===== src/rtl/mips_fetch_queue_if.sv =====
// Handshake bundle between the IF stage (master) and the fetch queue (slave).
// The head entry and the occupancy are returned to the master side.
interface mips_fetch_queue_if #(
    parameter int unsigned PC_W   = 32,
    parameter int unsigned INST_W = 32,
    parameter int unsigned DEPTH  = 4
);
    localparam int unsigned CNT_W = $clog2(DEPTH + 1);

    logic              in_valid;
    logic              in_ready;
    logic [PC_W-1:0]   in_pc;
    logic [INST_W-1:0] in_inst;
    logic              out_valid;
    logic              out_ready;
    logic [PC_W-1:0]   out_pc;
    logic [INST_W-1:0] out_inst;
    logic [CNT_W-1:0]  count;

    modport master (
        output in_valid, in_pc, in_inst, out_ready,
        input  in_ready, out_valid, out_pc, out_inst, count
    );

    modport slave (
        input  in_valid, in_pc, in_inst, out_ready,
        output in_ready, out_valid, out_pc, out_inst, count
    );
endinterface


===== src/rtl/mips_fetch_queue.sv =====
// Instruction queue between IF and IF/ID: FWFT FIFO of {PC+4, inst} pairs with
// flush on taken branch, optional empty-queue bypass and occupancy output.
module mips_fetch_queue #(
    parameter int unsigned PC_W   = 32,
    parameter int unsigned INST_W = 32,
    parameter int unsigned DEPTH  = 4,
    parameter bit          BYPASS = 1'b0
) (
    input  logic              clk,
    input  logic              rst,
    input  logic              flush,
    mips_fetch_queue_if.slave bus
);
    localparam int unsigned PTR_W = (DEPTH > 1) ? $clog2(DEPTH) : 1;
    localparam int unsigned CNT_W = $clog2(DEPTH + 1);
    localparam logic [CNT_W-1:0] FULL_CNT = CNT_W'(DEPTH);

    if (DEPTH < 2 || (DEPTH & (DEPTH - 1)) != 0) begin : g_bad_depth
        $error("mips_fetch_queue: DEPTH must be a power of two >= 2");
    end

    logic [PC_W-1:0]   pc_mem   [DEPTH];
    logic [INST_W-1:0] inst_mem [DEPTH];

    logic [PTR_W-1:0] wr_ptr_q, wr_ptr_d;
    logic [PTR_W-1:0] rd_ptr_q, rd_ptr_d;
    logic [CNT_W-1:0] count_q,  count_d;

    logic empty_c;
    logic full_c;
    logic bypass_c;
    logic out_valid_c;
    logic push_c;
    logic pop_c;
    logic store_c;
    logic take_c;

    // Handshake decode; bypass only forwards when storage is empty and no flush is pending.
    always_comb begin
        empty_c     = (count_q == '0);
        full_c      = (count_q == FULL_CNT);
        bypass_c    = BYPASS && empty_c && bus.in_valid && !flush && !rst;
        out_valid_c = BYPASS ? ((!empty_c || bypass_c) && !flush) : !empty_c;
        push_c      = bus.in_valid && !full_c && !rst;
        pop_c       = out_valid_c && bus.out_ready;
        // A bypassed entry that is consumed at once never touches storage.
        store_c     = push_c && !(bypass_c && bus.out_ready);
        take_c      = pop_c && !bypass_c;
    end

    // Pointer and occupancy next state; flush discards everything.
    always_comb begin
        wr_ptr_d = wr_ptr_q;
        rd_ptr_d = rd_ptr_q;
        count_d  = count_q;
        if (flush) begin
            wr_ptr_d = '0;
            rd_ptr_d = '0;
            count_d  = '0;
        end else begin
            if (store_c) begin
                wr_ptr_d = wr_ptr_q + PTR_W'(1);
            end
            if (take_c) begin
                rd_ptr_d = rd_ptr_q + PTR_W'(1);
            end
            if (store_c && !take_c) begin
                count_d = count_q + CNT_W'(1);
            end else if (take_c && !store_c) begin
                count_d = count_q - CNT_W'(1);
            end
        end
    end

    always_ff @(posedge clk) begin
        if (rst) begin
            wr_ptr_q <= '0;
            rd_ptr_q <= '0;
            count_q  <= '0;
        end else begin
            wr_ptr_q <= wr_ptr_d;
            rd_ptr_q <= rd_ptr_d;
            count_q  <= count_d;
        end
    end

    // Storage is data only; validity is tracked by count_q.
    always_ff @(posedge clk) begin
        if (store_c && !flush) begin
            pc_mem[wr_ptr_q]   <= bus.in_pc;
            inst_mem[wr_ptr_q] <= bus.in_inst;
        end
    end

    // Head is zeroed whenever invalid so stale storage never leaks out.
    always_comb begin
        bus.in_ready  = !full_c && !rst;
        bus.out_valid = out_valid_c;
        bus.count     = count_q;
        bus.out_pc    = '0;
        bus.out_inst  = '0;
        if (out_valid_c) begin
            if (bypass_c) begin
                bus.out_pc   = bus.in_pc;
                bus.out_inst = bus.in_inst;
            end else begin
                bus.out_pc   = pc_mem[rd_ptr_q];
                bus.out_inst = inst_mem[rd_ptr_q];
            end
        end
    end
endmodule

===== src/flat_wrapper.sv =====
// flat-port wrapper written by rule: the top's interface ports become plain ports
module mips_fetch_queue_flat 
#(
    parameter int unsigned PC_W   = 32,
    parameter int unsigned INST_W = 32,
    parameter int unsigned DEPTH  = 4,
    parameter bit          BYPASS = 1'b0
)
  (clk, rst, flush, bus_in_valid, bus_in_pc, bus_in_inst, bus_out_ready, bus_in_ready, bus_out_valid, bus_out_pc, bus_out_inst, bus_count);
  mips_fetch_queue_if #(.PC_W(PC_W), .INST_W(INST_W), .DEPTH(DEPTH)) bus_i ();
  input  logic clk;
  input  logic rst;
  input  logic flush;
  input wire logic [$bits(bus_i.in_valid)-1:0] bus_in_valid;
  input wire logic [$bits(bus_i.in_pc)-1:0] bus_in_pc;
  input wire logic [$bits(bus_i.in_inst)-1:0] bus_in_inst;
  input wire logic [$bits(bus_i.out_ready)-1:0] bus_out_ready;
  output wire logic [$bits(bus_i.in_ready)-1:0] bus_in_ready;
  output wire logic [$bits(bus_i.out_valid)-1:0] bus_out_valid;
  output wire logic [$bits(bus_i.out_pc)-1:0] bus_out_pc;
  output wire logic [$bits(bus_i.out_inst)-1:0] bus_out_inst;
  output wire logic [$bits(bus_i.count)-1:0] bus_count;
  assign bus_i.in_valid = bus_in_valid;
  assign bus_i.in_pc = bus_in_pc;
  assign bus_i.in_inst = bus_in_inst;
  assign bus_i.out_ready = bus_out_ready;
  assign bus_in_ready = bus_i.in_ready;
  assign bus_out_valid = bus_i.out_valid;
  assign bus_out_pc = bus_i.out_pc;
  assign bus_out_inst = bus_i.out_inst;
  assign bus_count = bus_i.count;
  mips_fetch_queue #(.PC_W(PC_W), .INST_W(INST_W), .DEPTH(DEPTH), .BYPASS(BYPASS)) u_core (.clk(clk), .rst(rst), .flush(flush), .bus(bus_i));
endmodule

===== config.mk =====
export PLATFORM = ihp-sg13g2
export DESIGN_NAME = mips_fetch_queue_flat
export DESIGN_NICKNAME = d
export VERILOG_FILES = /design/src/rtl/mips_fetch_queue_if.sv /design/src/rtl/mips_fetch_queue.sv /design/src/flat_wrapper.sv
export SDC_FILE = /design/constraint.sdc
export NUM_CORES = 1
export LEC_CHECK = 0
export BUFFER_PORTS_ARGS = -buffer_cell sg13g2_buf_2
export CORE_UTILIZATION = 50
export CTS_BUF_LIST = sg13g2_buf_2
export DETAILED_ROUTE_END_ITERATION = 8
export PLACE_DENSITY = 0.72
export SLEW_MARGIN = 20
export SYNTH_ARGS = -nofsm -noshare
export SYNTH_HDL_FRONTEND = slang
export SYNTH_SLANG_ARGS = --single-unit

===== constraint.sdc =====
create_clock -name clk -period 2.8 [get_ports clk]
set_input_delay 0 -clock clk [delete_from_list [all_inputs] [get_ports clk]]
set_output_delay 0 -clock clk [all_outputs]
set_load 0.02 [all_outputs]

==> metrics.txt, run 1 <==
# TYPE chip_impl_metric gauge
chip_impl_info{name="status",value="complete, but fails checks"} 1
chip_impl_info{name="violations",value="fanout limit"} 1
chip_impl_metric{name="max-slew-margin-rel",unit="%"} 75.5
chip_impl_metric{name="cts_num_sinks",unit=""} 265
chip_impl_info{name="end_kind",value="output pin"} 1
chip_impl_metric{name="clkSlewWorstSetupHoldPaths",unit="ps"} 60
chip_impl_metric{name="routed_via_density",unit=""} 5.24
chip_impl_metric{name="synth-seq-cells",unit=""} 265
chip_impl_info{name="hold_path.class",value="input port to flip-flop"} 1
chip_impl_metric{name="insertion_delay_of_the_later_clocked_pin_in_the_worst_skew_pair",unit="ps"} 460
chip_impl_info{name="cts-root-buf",value="sg13g2_buf_2"} 1
chip_impl_info{name="highest_layer",value="Metal4"} 1
chip_impl_metric{name="fill_cells",unit=""} 2114
chip_impl_metric{name="grt_max_degree",unit=""} 17
chip_impl_metric{name="max_slew.worst_pin.slew",unit="ps"} 615
chip_impl_info{name="r2r-end",value="u_core.inst_mem[1][21]"} 1
chip_impl_metric{name="path_buf_inv",unit=""} 5
chip_impl_metric{name="drt_pass1_iterations",unit=""} 6
chip_impl_metric{name="worst-path-stages",unit=""} 7
chip_impl_info{name="crit_slowest_cell",value="sg13g2_buf_1"} 1
chip_impl_metric{name="wl_metal3",unit="um"} 15900
chip_impl_metric{name="cts-root-to-sink-buffers",unit=""} 3
chip_impl_metric{name="finalSetupTns",unit="ps"} 0
chip_impl_metric{name="antenna_found_initial",unit=""} 0
chip_impl_metric{name="portBuffers",unit=""} 137
chip_impl_metric{name="yosysSeqAreaShare",unit="%"} 58.5
chip_impl_metric{name="yosys_warning_total",unit=""} 1
chip_impl_metric{name="ios",unit=""} 138
chip_impl_metric{name="postCtsResizedCells",unit=""} 0
chip_impl_metric{name="timing.critical_path.required",unit="ps"} 2800
chip_impl_metric{name="yosysUniqueCellTypes",unit=""} 31
chip_impl_metric{name="arrival_time_of_the_worst_setup_path",unit="ps"} 1900
chip_impl_metric{name="drcViolationCount",unit=""} 0
chip_impl_metric{name="die_area",unit="mm^2"} 0.0603
chip_impl_metric{name="routed_wirelength",unit="um"} 36300
chip_impl_metric{name="reg2reg_setup_slack",unit="ps"} 900
chip_impl_metric{name="wirelength_metal2",unit="um"} 20100
chip_impl_metric{name="max_clock_freq",unit="GHz"} 0.525
chip_impl_metric{name="grt_pass1_wl",unit="um"} 56800
chip_impl_metric{name="wl_per_cell",unit="um"} 26.5
chip_impl_metric{name="synth_cells",unit=""} 756
chip_impl_metric{name="leakagePower",unit="nW"} 1210
chip_impl_metric{name="dpl.cell_count",unit=""} 1183
chip_impl_metric{name="globalplace.congestion",unit=""} 0.509
chip_impl_metric{name="placement_rows",unit=""} 55
chip_impl_info{name="path_cells",value="buf_1 > or3_1 > buf_1 > buf_1 > buf_1 > and2_1 > buf_2"} 1
chip_impl_metric{name="metal4_length",unit="um"} 340
chip_impl_metric{name="cts_inserted_buffers",unit=""} 81
chip_impl_metric{name="effective_utilization_at_floorplan",unit="%"} 50.7
chip_impl_metric{name="syn_area_per_cell",unit="um^2"} 29.3
chip_impl_info{name="worstReg2RegStart",value="u_core.wr_ptr_q[0]"} 1
chip_impl_metric{name="via_count_of_the_first_global_routing_pass",unit=""} 8167
chip_impl_metric{name="fin_cells",unit=""} 1369
chip_impl_metric{name="tapCellCount",unit=""} 0
chip_impl_metric{name="fp.coreArea",unit="mm^2"} 0.0437
chip_impl_metric{name="timing_hold_violations_final",unit=""} 0
chip_impl_metric{name="grt_usage",unit="%"} 7.96
chip_impl_metric{name="layout_min_cycle_time",unit="ps"} 1900
chip_impl_info{name="unrepaired_setup_endpoints_after_global_routing",value="no"} 1
chip_impl_metric{name="fin_worst_skew",unit="ps"} 15.7
chip_impl_info{name="cp_common_cell",value="sg13g2_buf_1"} 1
chip_impl_metric{name="via_count",unit=""} 7167
chip_impl_metric{name="drt_first_iter_violations",unit=""} 257
chip_impl_info{name="cpLargestDelayFamily",value="buffers and inverters"} 1
chip_impl_metric{name="gr_overflow_total",unit=""} 0
chip_impl_info{name="tritoncts",value="built"} 1
chip_impl_metric{name="r2r.worst_path.cells",unit=""} 7
chip_impl_info{name="setup.worst_path.class",value="flip-flop to output pin"} 1
chip_impl_metric{name="cpPeakStageDelay",unit="ps"} 270
chip_impl_info{name="worstSetupEndpoint",value="bus_out_inst[27]"} 1
chip_impl_metric{name="crit_fanout",unit=""} 8
chip_impl_metric{name="ctsHtreeMaxLevel",unit=""} 4
chip_impl_metric{name="layout-area-overhead-vs-synth",unit="%"} 21.8
chip_impl_metric{name="final-max-slew-violation-count",unit=""} 0
chip_impl_metric{name="drtAntennaViolNets",unit=""} 0
chip_impl_metric{name="drive_gt1_share",unit="%"} 17.5
chip_impl_metric{name="hpwlAfterDp",unit="um"} 27000
chip_impl_metric{name="final_net_count",unit=""} 1406
chip_impl_metric{name="synthesis.area",unit="mm^2"} 0.0222
chip_impl_metric{name="timing.max_cap.violations",unit=""} 0
chip_impl_metric{name="part_of_the_cycle_the_worst_path_needs",unit="%"} 68.0
chip_impl_metric{name="ir_worst_vdd",unit="V"} 0.00296
chip_impl_metric{name="final-setup-viol-count",unit=""} 0
chip_impl_info{name="worstSetupStartpoint",value="u_core.bus.count[0]"} 1
chip_impl_info{name="startpoint_type",value="flip-flop"} 1
chip_impl_metric{name="fanout_violations",unit=""} 1
chip_impl_metric{name="power.density_cell_area",unit="mW/mm^2"} 297
chip_impl_metric{name="chipWidth",unit="um"} 246
chip_impl_metric{name="die_height",unit="um"} 246
[cells by family (layout without fill, tap and decap cells)]
group	count (synthesis)	in the layout	share of synthesized area (%)
AOI/OAI and AO/OA	11	11	0.475
xor gates and xnor gates	4	4	0.262
other	1	266	0.0327
DFF	265	265	58.5
buffers and inverters	58	406	4.70
muxes	320	320	31.9
and+or+nand+nor	97	97	4.05
[tightest hold or removal path: stages]
cell	delay (ps)
sg13g2_dlygate4sd3_1	340
sg13g2_buf_2	90
sg13g2_mux2_1	90
[worst min path at each step]
stage / from / endpoint / slack (ps) / cells after the start
2_1_floorplan: rst / bus_in_ready / 60 / 1
3_3_place_gp: rst / bus_in_ready / 210 / 3
3_5_place_dp: rst / bus_in_ready / 210 / 3
4_1_cts: bus_in_pc[25] / u_core.pc_mem[2][25] / 80 / 3
5_1_grt: bus_in_pc[25] / u_core.pc_mem[2][25] / 20 / 3
6_report: bus_in_pc[25] / u_core.pc_mem[2][25] / 110 / 3
[synthesized netlist by cell type]
cell | number | share of area [%]
sg13g2_nand4_1 | 2 | 0.098
sg13g2_buf_8 | 22 | 2.3
sg13g2_buf_2 | 14 | 0.57
sg13g2_nand2_1 | 4 | 0.13
sg13g2_tiehi | 1 | 0.033
sg13g2_a221oi_1 | 1 | 0.065
sg13g2_a21oi_1 | 8 | 0.33
sg13g2_and3_2 | 1 | 0.057
sg13g2_or3_1 | 1 | 0.057
sg13g2_nor4_1 | 1 | 0.049
sg13g2_and2_1 | 64 | 2.6
sg13g2_buf_16 | 6 | 1.2
sg13g2_nor2_2 | 2 | 0.098
sg13g2_nand2b_2 | 1 | 0.065
sg13g2_mux2_1 | 256 | 21
sg13g2_nand2_2 | 1 | 0.049
sg13g2_o21ai_1 | 2 | 0.082
sg13g2_nand3_1 | 2 | 0.082
sg13g2_mux4_1 | 64 | 11
sg13g2_nor2b_1 | 2 | 0.082
sg13g2_buf_1 | 11 | 0.36
sg13g2_dfrbpq_1 | 265 | 59
sg13g2_or2_2 | 1 | 0.049
sg13g2_xnor2_1 | 2 | 0.13
sg13g2_inv_1 | 3 | 0.074
sg13g2_buf_4 | 2 | 0.13
sg13g2_nand2b_1 | 2 | 0.082
sg13g2_nor2_1 | 9 | 0.29
sg13g2_xor2_1 | 2 | 0.13
sg13g2_nand3b_1 | 3 | 0.17
sg13g2_and4_1 | 1 | 0.065
[per-layer routing]
| metal | track usage (%) | vias to the layer above |
|---|---|---|
| Metal1 | - | 3960 |
| Metal2 | 19.7 | 3170 |
| Metal3 | 12.9 | 37 |
| Metal4 | 0 | 0 |
| Metal5 | 0 | - |
[flip-flops by register name (all words and copies together) (netlist names), named ones only]
signal,count
u_core.pc_mem,128
u_core.inst_mem,128
u_core.bus.count,3
u_core.wr_ptr_q,2
u_core.rd_ptr_q,2
[layout make-up]
class / count / area, um^2 / share of cell area, %
sequential: 265 / 13000 / 48.1
multi-input combinational: 432 / 8140 / 30.2
timing repair buffer: 289 / 3010 / 11.1
tie: 265 / 1920 / 7.12
clock buffer: 81 / 735 / 2.72
clock inverter: 33 / 191 / 0.706
inverter: 3 / 16.3 / 0.0605
antenna: 1 / 5.44 / 0.0202
[cell usage in the layout (no fill, tap or decap), types with 3 or more instances in the layout]
master and n:
sg13g2_tiehi 265, sg13g2_dlygate4sd3_1 71, sg13g2_a21oi_1 8, sg13g2_mux4_1 64, sg13g2_inv_1 30, sg13g2_dfrbpq_1 265, sg13g2_nor2_1 9, sg13g2_buf_2 227
sg13g2_inv_2 6, sg13g2_buf_1 72, sg13g2_mux2_1 256, sg13g2_nand3b_1 3, sg13g2_and2_1 64, sg13g2_nand2_1 4
[where the power goes]
| part | switching [W] | internal [W] | total [W] |
|---|---|---|---|
| Combinational | 0.000227 | 0.000458 | 0.000685 |
| Clock | 0.000934 | 0.000607 | 0.00154 |
| Sequential | 0.000142 | 0.00564 | 0.00579 |
[timing repair]
item,in CTS,in global routing
hold buffers,71,0
setup buffers,0,0
hold endpoints to repair,265,0
[per-stage QoR]
step	power, W	instance area, um^2	worst slack (ps)	util, %	hold slack (ps)
final	0.00801	27000	896	61.8	106
after floorplan	0.00630	24100	1720	-	55.9
after global placement	0.00647	24900	1130	57.0	208
after CTS	0.00803	27000	794	61.8	78.5
after global routing	0.00829	27000	600	61.8	21.8
after detailed placement	0.00649	24900	1160	57.0	211
No activity file was read; power rests on OpenSTA's default activity.
==> run 2, diff against run 1 <==
==> constraint.sdc (replaced) <==
create_clock -name clk -period 1.8 [get_ports clk]
set_input_delay 0 -clock clk [delete_from_list [all_inputs] [get_ports clk]]
set_output_delay 0 -clock clk [all_outputs]
set_load 0.02 [all_outputs]
==> metrics.txt, run 2 (same netlist as run 1, synthesis figures left out) <==
# TYPE chip_impl_metric gauge
chip_impl_info{name="status",value="complete, but fails checks"} 1
chip_impl_info{name="violations",value="fanout limit"} 1
chip_impl_metric{name="drcViolationCount",unit=""} 0
chip_impl_info{name="startpoint_type",value="flip-flop"} 1
chip_impl_metric{name="n_antenna_cell",unit=""} 0
chip_impl_metric{name="reg2reg_setup_slack",unit="ps"} 150
chip_impl_metric{name="drtAntennaViolNets",unit=""} 0
chip_impl_metric{name="via_count_of_the_first_global_routing_pass",unit=""} 8369
chip_impl_info{name="unrepaired_setup_endpoints_after_global_routing",value="no"} 1
chip_impl_metric{name="antenna_found_initial",unit=""} 0
chip_impl_info{name="hold_path.startpoint",value="bus_in_pc[12]"} 1
chip_impl_metric{name="routed_via_density",unit=""} 5.27
chip_impl_metric{name="fp.coreArea",unit="mm^2"} 0.0437
chip_impl_metric{name="effective_utilization_at_floorplan",unit="%"} 50.7
chip_impl_metric{name="final-max-slew-violation-count",unit=""} 0
chip_impl_metric{name="ios",unit=""} 138
chip_impl_metric{name="layout-area-overhead-vs-synth",unit="%"} 22.5
chip_impl_metric{name="hpwlAfterDp",unit="um"} 27100
chip_impl_metric{name="via_count",unit=""} 7245
chip_impl_metric{name="leakagePower",unit="nW"} 1210
chip_impl_info{name="end_kind",value="flip-flop"} 1
chip_impl_metric{name="grt_usage",unit="%"} 8.16
chip_impl_info{name="worstHoldEndpoint",value="u_core.pc_mem[0][12]"} 1
chip_impl_info{name="leading_cell_types_in_the_layout_fill_and_taps_excluded",value="265 x sg13g2_tiehi, 263 x sg13g2_dfrbpq_1, 256 x sg13g2_mux2_1, 239 x sg13g2_buf_2, 69 x sg13g2_dlygate4sd3_1"} 1
chip_impl_info{name="tritoncts",value="built"} 1
chip_impl_metric{name="ir_worst_vdd",unit="V"} 0.00421
chip_impl_metric{name="wl_per_cell",unit="um"} 27.0
chip_impl_metric{name="arrival_time_of_the_worst_setup_path",unit="ps"} 2000
chip_impl_metric{name="drt_pass1_iterations",unit=""} 6
chip_impl_metric{name="tapCellCount",unit=""} 0
chip_impl_metric{name="globalplace.congestion",unit=""} 0.504
chip_impl_info{name="cts-root-buf",value="sg13g2_buf_2"} 1
chip_impl_metric{name="chipWidth",unit="um"} 246
chip_impl_info{name="hold_path.class",value="input port to flip-flop"} 1
chip_impl_metric{name="max_clock_freq",unit="GHz"} 0.606
chip_impl_metric{name="max-slew-margin-rel",unit="%"} 88.1
chip_impl_metric{name="drt_first_iter_violations",unit=""} 261
chip_impl_metric{name="timing.max_cap.violations",unit=""} 0
chip_impl_metric{name="whs",unit="ps"} 103
chip_impl_metric{name="crit_fanout",unit=""} 8
chip_impl_metric{name="finalSetupTns",unit="ps"} 0
chip_impl_metric{name="routed_wirelength",unit="um"} 37100
chip_impl_info{name="setup.worst_path.class",value="flip-flop to flip-flop"} 1
chip_impl_metric{name="cts_inserted_buffers",unit=""} 79
chip_impl_info{name="r2r-end",value="u_core.inst_mem[1][28]"} 1
chip_impl_metric{name="fin_worst_skew",unit="ps"} 30.7
chip_impl_metric{name="part_of_the_cycle_the_worst_path_needs",unit="%"} 91.7
chip_impl_metric{name="timing_hold_violations_final",unit=""} 0
chip_impl_metric{name="fanout_violations",unit=""} 1
chip_impl_metric{name="grt_pass1_wl",unit="um"} 58100
chip_impl_metric{name="placement_rows",unit=""} 55
chip_impl_metric{name="postLayoutCellArea",unit="mm^2"} 0.0272
chip_impl_metric{name="insertion_delay_of_the_later_clocked_pin_in_the_worst_skew_pair",unit="ps"} 490
chip_impl_metric{name="drive_gt1_share",unit="%"} 18.9
chip_impl_metric{name="layout_min_cycle_time",unit="ps"} 1650
chip_impl_metric{name="ctsHtreeMaxLevel",unit=""} 4
chip_impl_metric{name="timing.critical_path.required",unit="ps"} 2150
chip_impl_metric{name="max_slew.worst_pin.slew",unit="ps"} 298
chip_impl_metric{name="cts-root-to-sink-buffers",unit=""} 3
chip_impl_metric{name="placement.cell_area",unit="mm^2"} 0.0250
chip_impl_metric{name="grt_max_degree",unit=""} 17
chip_impl_metric{name="min_path_cells",unit=""} 3
chip_impl_metric{name="totalPowerFinal",unit="W"} 0.0125
chip_impl_metric{name="cts_num_sinks",unit=""} 265
chip_impl_metric{name="die_height",unit="um"} 246
chip_impl_info{name="most_common_cell_after_layout_fill_and_taps_aside",value="sg13g2_tiehi"} 1
chip_impl_metric{name="clkSlewWorstSetupHoldPaths",unit="ps"} 60
chip_impl_metric{name="die_area",unit="mm^2"} 0.0603
chip_impl_metric{name="r2r.worst_path.cells",unit=""} 8
chip_impl_metric{name="power.density_cell_area",unit="mW/mm^2"} 460
chip_impl_info{name="worstReg2RegStart",value="u_core.wr_ptr_q[0]"} 1
chip_impl_metric{name="final-setup-viol-count",unit=""} 0
chip_impl_metric{name="portBuffers",unit=""} 137
chip_impl_metric{name="post-route-util",unit="%"} 62.1
chip_impl_metric{name="gr_overflow_total",unit=""} 0
chip_impl_metric{name="final_net_count",unit=""} 1409
## run 2: cell types whose count changed in the layout (fill, tap and decap cells not counted)
cell and delta:
sg13g2_dfrbpq_1 -2, sg13g2_buf_4 +5, sg13g2_dfrbpq_2 +2, sg13g2_dlygate4sd3_1 -2, sg13g2_buf_8 +4, sg13g2_antennanp -1
sg13g2_buf_1 -14, sg13g2_inv_4 +1, sg13g2_inv_1 +5, sg13g2_buf_2 +12, sg13g2_inv_2 -3
## run 2: per-stage QoR
stage	cells	worst slack [ps]
after floorplan	1020	716
after global placement	1185	453
after detailed placement	1185	434
after CTS	1371	3.06
after global routing	1376	18.2
final	1376	149
## run 2: area by class of cell
cell class | instances | area, um^2
flip-flops and latches | 265 | 13000
fillers | 2044 | 16500
tie cells | 265 | 1920
inverters | 3 | 16.3
repair buffers | 294 | 3150
clock buffers | 81 | 735
clock inverters | 36 | 207
multi-input cells | 432 | 8140
## run 2: what timing repair did
item | in CTS | in global routing
endpoints found under the hold margin | 265 | 0
setup buffers | 0 | 5
resized for setup | 1 | 11
pin swaps | 0 | 1
endpoints found under the setup margin | 5 | 79
hold buffers | 69 | 0
## run 2: report_power, final
group          switching, W  total [W]  internal, W
combinational      0.000356    0.00107     0.000715
sequential         0.000227    0.00900      0.00877
clock               0.00148    0.00243     0.000950
## run 2: routing by layer
metal | global-route usage [%] | wire [um] | vias to the layer above
Metal2 | 19.9 | 20400 | 3244
Metal3 | 13.3 | 16400 | 39
Metal1 | - | - | 3962
Metal4 | 0.0790 | 299 | 0
Metal5 | 0 | 0 | -
## run 2: how the worst max path moves through the flow
stage                                   start                      to  slack (ps)  cells after the start
after floorplan           u_core.bus.count[0]   u_core.inst_mem[2][0]         720                      7
after global placement                    rst    u_core.pc_mem[0][30]         450                      7
after detailed placement                  rst   u_core.inst_mem[0][6]         430                      7
after CTS                 u_core.bus.count[0]        bus_out_inst[23]           3                      6
after global routing      u_core.bus.count[0]          bus_out_pc[16]          20                      7
final                      u_core.wr_ptr_q[0]  u_core.inst_mem[1][28]         150                      8
## run 2: critical path, cell delays in order (launching register included)
cell and delay (ps):
sg13g2_dfrbpq_1 240, sg13g2_nand3b_1 100, sg13g2_dlygate4sd3_1 400, sg13g2_a21oi_1 120, sg13g2_nand2_1 90, sg13g2_buf_2 140
sg13g2_buf_4 120, sg13g2_buf_2 150, sg13g2_mux2_1 160
==> run 3, diff against run 2 <==
--- a/config.mk
+++ b/config.mk
@@ -5,11 +5,12 @@
 export SDC_FILE = /design/constraint.sdc
 export NUM_CORES = 1
 export LEC_CHECK = 0
+export ABC_AREA = 1
 export BUFFER_PORTS_ARGS = -buffer_cell sg13g2_buf_2
 export CORE_UTILIZATION = 50
 export CTS_BUF_LIST = sg13g2_buf_2
 export DETAILED_ROUTE_END_ITERATION = 8
-export PLACE_DENSITY = 0.72
+export PLACE_DENSITY = 0.71
 export SLEW_MARGIN = 20
 export SYNTH_ARGS = -nofsm -noshare
 export SYNTH_HDL_FRONTEND = slang
==> metrics.txt, run 3 <==
# TYPE chip_impl_metric gauge
chip_impl_metric{name="reg2reg_setup_slack",unit="ps"} 250
chip_impl_info{name="leading_cell_types_in_the_layout_fill_and_taps_excluded",value="325 x sg13g2_o21ai_1, 265 x sg13g2_tiehi, 264 x sg13g2_dfrbpq_1, 262 x sg13g2_nand2_1, 236 x sg13g2_buf_2"} 1
chip_impl_metric{name="final-max-slew-violation-count",unit=""} 0
chip_impl_metric{name="grt_max_degree",unit=""} 17
chip_impl_metric{name="clkSlewWorstSetupHoldPaths",unit="ps"} 60
chip_impl_metric{name="path_buf_inv",unit=""} 6
chip_impl_metric{name="ctsHtreeMaxLevel",unit=""} 4
chip_impl_metric{name="fin_cells",unit=""} 2124
chip_impl_metric{name="max_slew.worst_pin.slew",unit="ps"} 240
chip_impl_metric{name="yosysSeqAreaShare",unit="%"} 55.9
chip_impl_info{name="crit_slowest_cell",value="sg13g2_dfrbpq_2"} 1
chip_impl_metric{name="drt_pass1_iterations",unit=""} 5
chip_impl_metric{name="power.density_cell_area",unit="mW/mm^2"} 461
chip_impl_metric{name="synth-seq-cells",unit=""} 265
chip_impl_info{name="path_cells",value="inv_4 > buf_8 > buf_8 > buf_1 > buf_1 > a21oi_1 > o21ai_1 > a21oi_1 > buf_2"} 1
chip_impl_metric{name="drtAntennaViolNets",unit=""} 0
chip_impl_metric{name="synthesis.area",unit="mm^2"} 0.0232
chip_impl_metric{name="max-slew-margin-rel",unit="%"} 90.4
chip_impl_metric{name="drt_first_iter_violations",unit=""} 552
chip_impl_info{name="worstReg2RegStart",value="u_core.bus.count[0]"} 1
chip_impl_metric{name="dpl.cell_count",unit=""} 1931
chip_impl_metric{name="timing.max_cap.violations",unit=""} 0
chip_impl_metric{name="gr_overflow_total",unit=""} 0
chip_impl_metric{name="layout-area-overhead-vs-synth",unit="%"} 23.0
chip_impl_metric{name="synth_cells",unit=""} 1458
chip_impl_info{name="violations",value="fanout limit"} 1
chip_impl_metric{name="cts_inserted_buffers",unit=""} 81
chip_impl_info{name="synth_largest_area_cell",value="sg13g2_dfrbpq_1"} 1
chip_impl_metric{name="grt_usage",unit="%"} 9.27
chip_impl_metric{name="grt_pass1_wl",unit="um"} 70500
chip_impl_info{name="synth.most_common_cell",value="sg13g2_o21ai_1"} 1
chip_impl_info{name="cts-root-buf",value="sg13g2_buf_2"} 1
chip_impl_metric{name="drive_gt1_share",unit="%"} 12.2
chip_impl_metric{name="chipWidth",unit="um"} 251
chip_impl_info{name="setup.worst_path.class",value="flip-flop to output pin"} 1
chip_impl_info{name="cpLargestDelayFamily",value="buffers and inverters"} 1
chip_impl_metric{name="wl_metal3",unit="um"} 19400
chip_impl_metric{name="timing.critical_path.required",unit="ps"} 1800
chip_impl_metric{name="ios",unit=""} 138
chip_impl_metric{name="preCtsSetupSlack",unit="ps"} 349
chip_impl_info{name="tritoncts",value="built"} 1
chip_impl_metric{name="tapCellCount",unit=""} 0
chip_impl_metric{name="drcViolationCount",unit=""} 0
chip_impl_metric{name="yosys_warning_total",unit=""} 1
chip_impl_metric{name="placement_rows",unit=""} 56
chip_impl_metric{name="n_antenna_cell",unit=""} 0
chip_impl_metric{name="routed_via_density",unit=""} 5.20
chip_impl_metric{name="portBuffers",unit=""} 137
chip_impl_metric{name="die_height",unit="um"} 251
chip_impl_info{name="most_common_cell_after_layout_fill_and_taps_aside",value="sg13g2_o21ai_1"} 1
chip_impl_metric{name="antenna_found_initial",unit=""} 1
chip_impl_metric{name="hpwlAfterDp",unit="um"} 32600
chip_impl_metric{name="yosys.area.top_type_share",unit="%"} 55.9
chip_impl_metric{name="via_count",unit=""} 11000
chip_impl_metric{name="part_of_the_cycle_the_worst_path_needs",unit="%"} 89.9
chip_impl_metric{name="cts_num_sinks",unit=""} 265
chip_impl_metric{name="arrival_time_of_the_worst_setup_path",unit="ps"} 1620
chip_impl_metric{name="fin_worst_skew",unit="ps"} 22.1
chip_impl_metric{name="final_net_count",unit=""} 2158
chip_impl_info{name="hold_path.startpoint",value="bus_in_inst[10]"} 1
chip_impl_metric{name="yosysUniqueCellTypes",unit=""} 20
chip_impl_metric{name="wirelength_metal2",unit="um"} 24000
chip_impl_metric{name="cts-root-to-sink-buffers",unit=""} 3
chip_impl_info{name="status",value="complete, but fails checks"} 1
chip_impl_metric{name="fp.coreArea",unit="mm^2"} 0.0455
chip_impl_info{name="highest_layer",value="Metal5"} 1
chip_impl_info{name="startpoint_type",value="flip-flop"} 1
chip_impl_metric{name="die_area",unit="mm^2"} 0.0628
chip_impl_metric{name="syn_area_per_cell",unit="um^2"} 15.9
chip_impl_metric{name="insertion_delay_of_the_later_clocked_pin_in_the_worst_skew_pair",unit="ps"} 480
chip_impl_metric{name="layout_min_cycle_time",unit="ps"} 1620
chip_impl_metric{name="via_count_of_the_first_global_routing_pass",unit=""} 11300
chip_impl_metric{name="globalplace.congestion",unit=""} 0.512
chip_impl_metric{name="routed_wirelength",unit="um"} 44200
chip_impl_metric{name="cpPeakStageDelay",unit="ps"} 260
chip_impl_info{name="netlist_top_cells_area",value="sg13g2_dfrbpq_1 56%, sg13g2_o21ai_1 13%, sg13g2_nand2_1 8.2%"} 1
chip_impl_info{name="hold_path.class",value="input port to flip-flop"} 1
chip_impl_metric{name="crit_fanout",unit=""} 8
chip_impl_metric{name="timing_hold_violations_final",unit=""} 0
chip_impl_metric{name="metal4_length",unit="um"} 843
chip_impl_metric{name="fanout_violations",unit=""} 1
chip_impl_info{name="ys.flop_type",value="sg13g2_dfrbpq_1"} 1
chip_impl_metric{name="leakagePower",unit="nW"} 1190
chip_impl_info{name="end_kind",value="output pin"} 1
chip_impl_metric{name="wl_per_cell",unit="um"} 20.8
chip_impl_info{name="ys_top_cells_by_count",value="325 x sg13g2_o21ai_1, 265 x sg13g2_dfrbpq_1, 262 x sg13g2_nand2_1, 143 x sg13g2_inv_1, 135 x sg13g2_a21oi_1"} 1
chip_impl_metric{name="final-setup-viol-count",unit=""} 0
chip_impl_metric{name="ir_worst_vdd",unit="V"} 0.00584
chip_impl_metric{name="setup_ws",unit="ps"} 182
chip_impl_metric{name="max_clock_freq",unit="GHz"} 0.618
chip_impl_metric{name="effective_utilization_at_floorplan",unit="%"} 51.0
## run 3: path summary, 6_finish.rpt
| check | to | cells past startpoint |
|---|---|---|
| setup reg to reg | u_core.pc_mem[3][17] | 8 |
| hold / removal | u_core.inst_mem[1][10] | 4 |
| setup / recovery | bus_out_inst[25] | 9 |
| hold reg to reg | u_core.inst_mem[2][15] | 2 |
## run 3: logic make-up (layout without fill, tap and decap cells)
| group | after synthesis | count (layout) | synth area share (%) |
|---|---|---|---|
| AND/OR/NAND/NOR | 479 | 479 | 16.6 |
| flip-flops | 265 | 265 | 55.9 |
| other | 1 | 265 | 0.0312 |
| XOR/XNOR | 3 | 3 | 0.187 |
| buffers and inverters | 250 | 652 | 9.30 |
| AO/OA/AOI/OAI | 460 | 460 | 18.0 |
## run 3: final cells by class
class,instances,area (um^2)
multi-input cells,942,8080
clock inverters,37,205
tie cells,265,1920
repair buffers,391,3860
inverters,143,787
fillers,2460,16900
clock buffers,81,735
flip-flops and latches,265,13000
## run 3: worst reg2reg max path: stages (launching register included)
cell                  delay, ps
sg13g2_dfrbpq_1             250
sg13g2_nor2_2                80
sg13g2_nand2_1               40
sg13g2_nand3_1              110
sg13g2_nor2_2               150
sg13g2_nand3_1              150
sg13g2_buf_4                130
sg13g2_dlygate4sd3_1        410
sg13g2_o21ai_1               90
## run 3: per-layer routing
| layer | up-vias | track usage [%] |
|---|---|---|
| Metal1 | 5979 | - |
| Metal2 | 4912 | 22.7 |
| Metal3 | 147 | 15.0 |
| Metal4 | 2 | 0.0277 |
| Metal5 | - | 0 |
## run 3: power by group
group	switching, W	internal [W]
Clock	0.00148	0.000947
Combinational	0.000861	0.000724
Sequential	0.000240	0.00894
Total	0.00258	0.0106
## run 3: timing repair
action,4_1_cts,5_1_grt
cloned,0,0
pin swaps,0,0
setup buffers,0,5
endpoints found under the hold margin,265,0
hold buffers,70,0
gates resized for setup,3,8
endpoints found under the setup margin,47,52
## run 3: per-stage QoR
stage	hold WS [ps]	TNS, ps	cell area, um^2	utilization, %	total power (W)
floorplan	55.9	0	25200	-	0.0103
global placement	219	0	26400	58.1	0.0107
detailed placement	205	0	26400	58.1	0.0108
CTS	105	0	28500	62.7	0.0132
global route	72.7	-1.13	28600	62.8	0.0137
finish	134	0	28600	62.8	0.0132
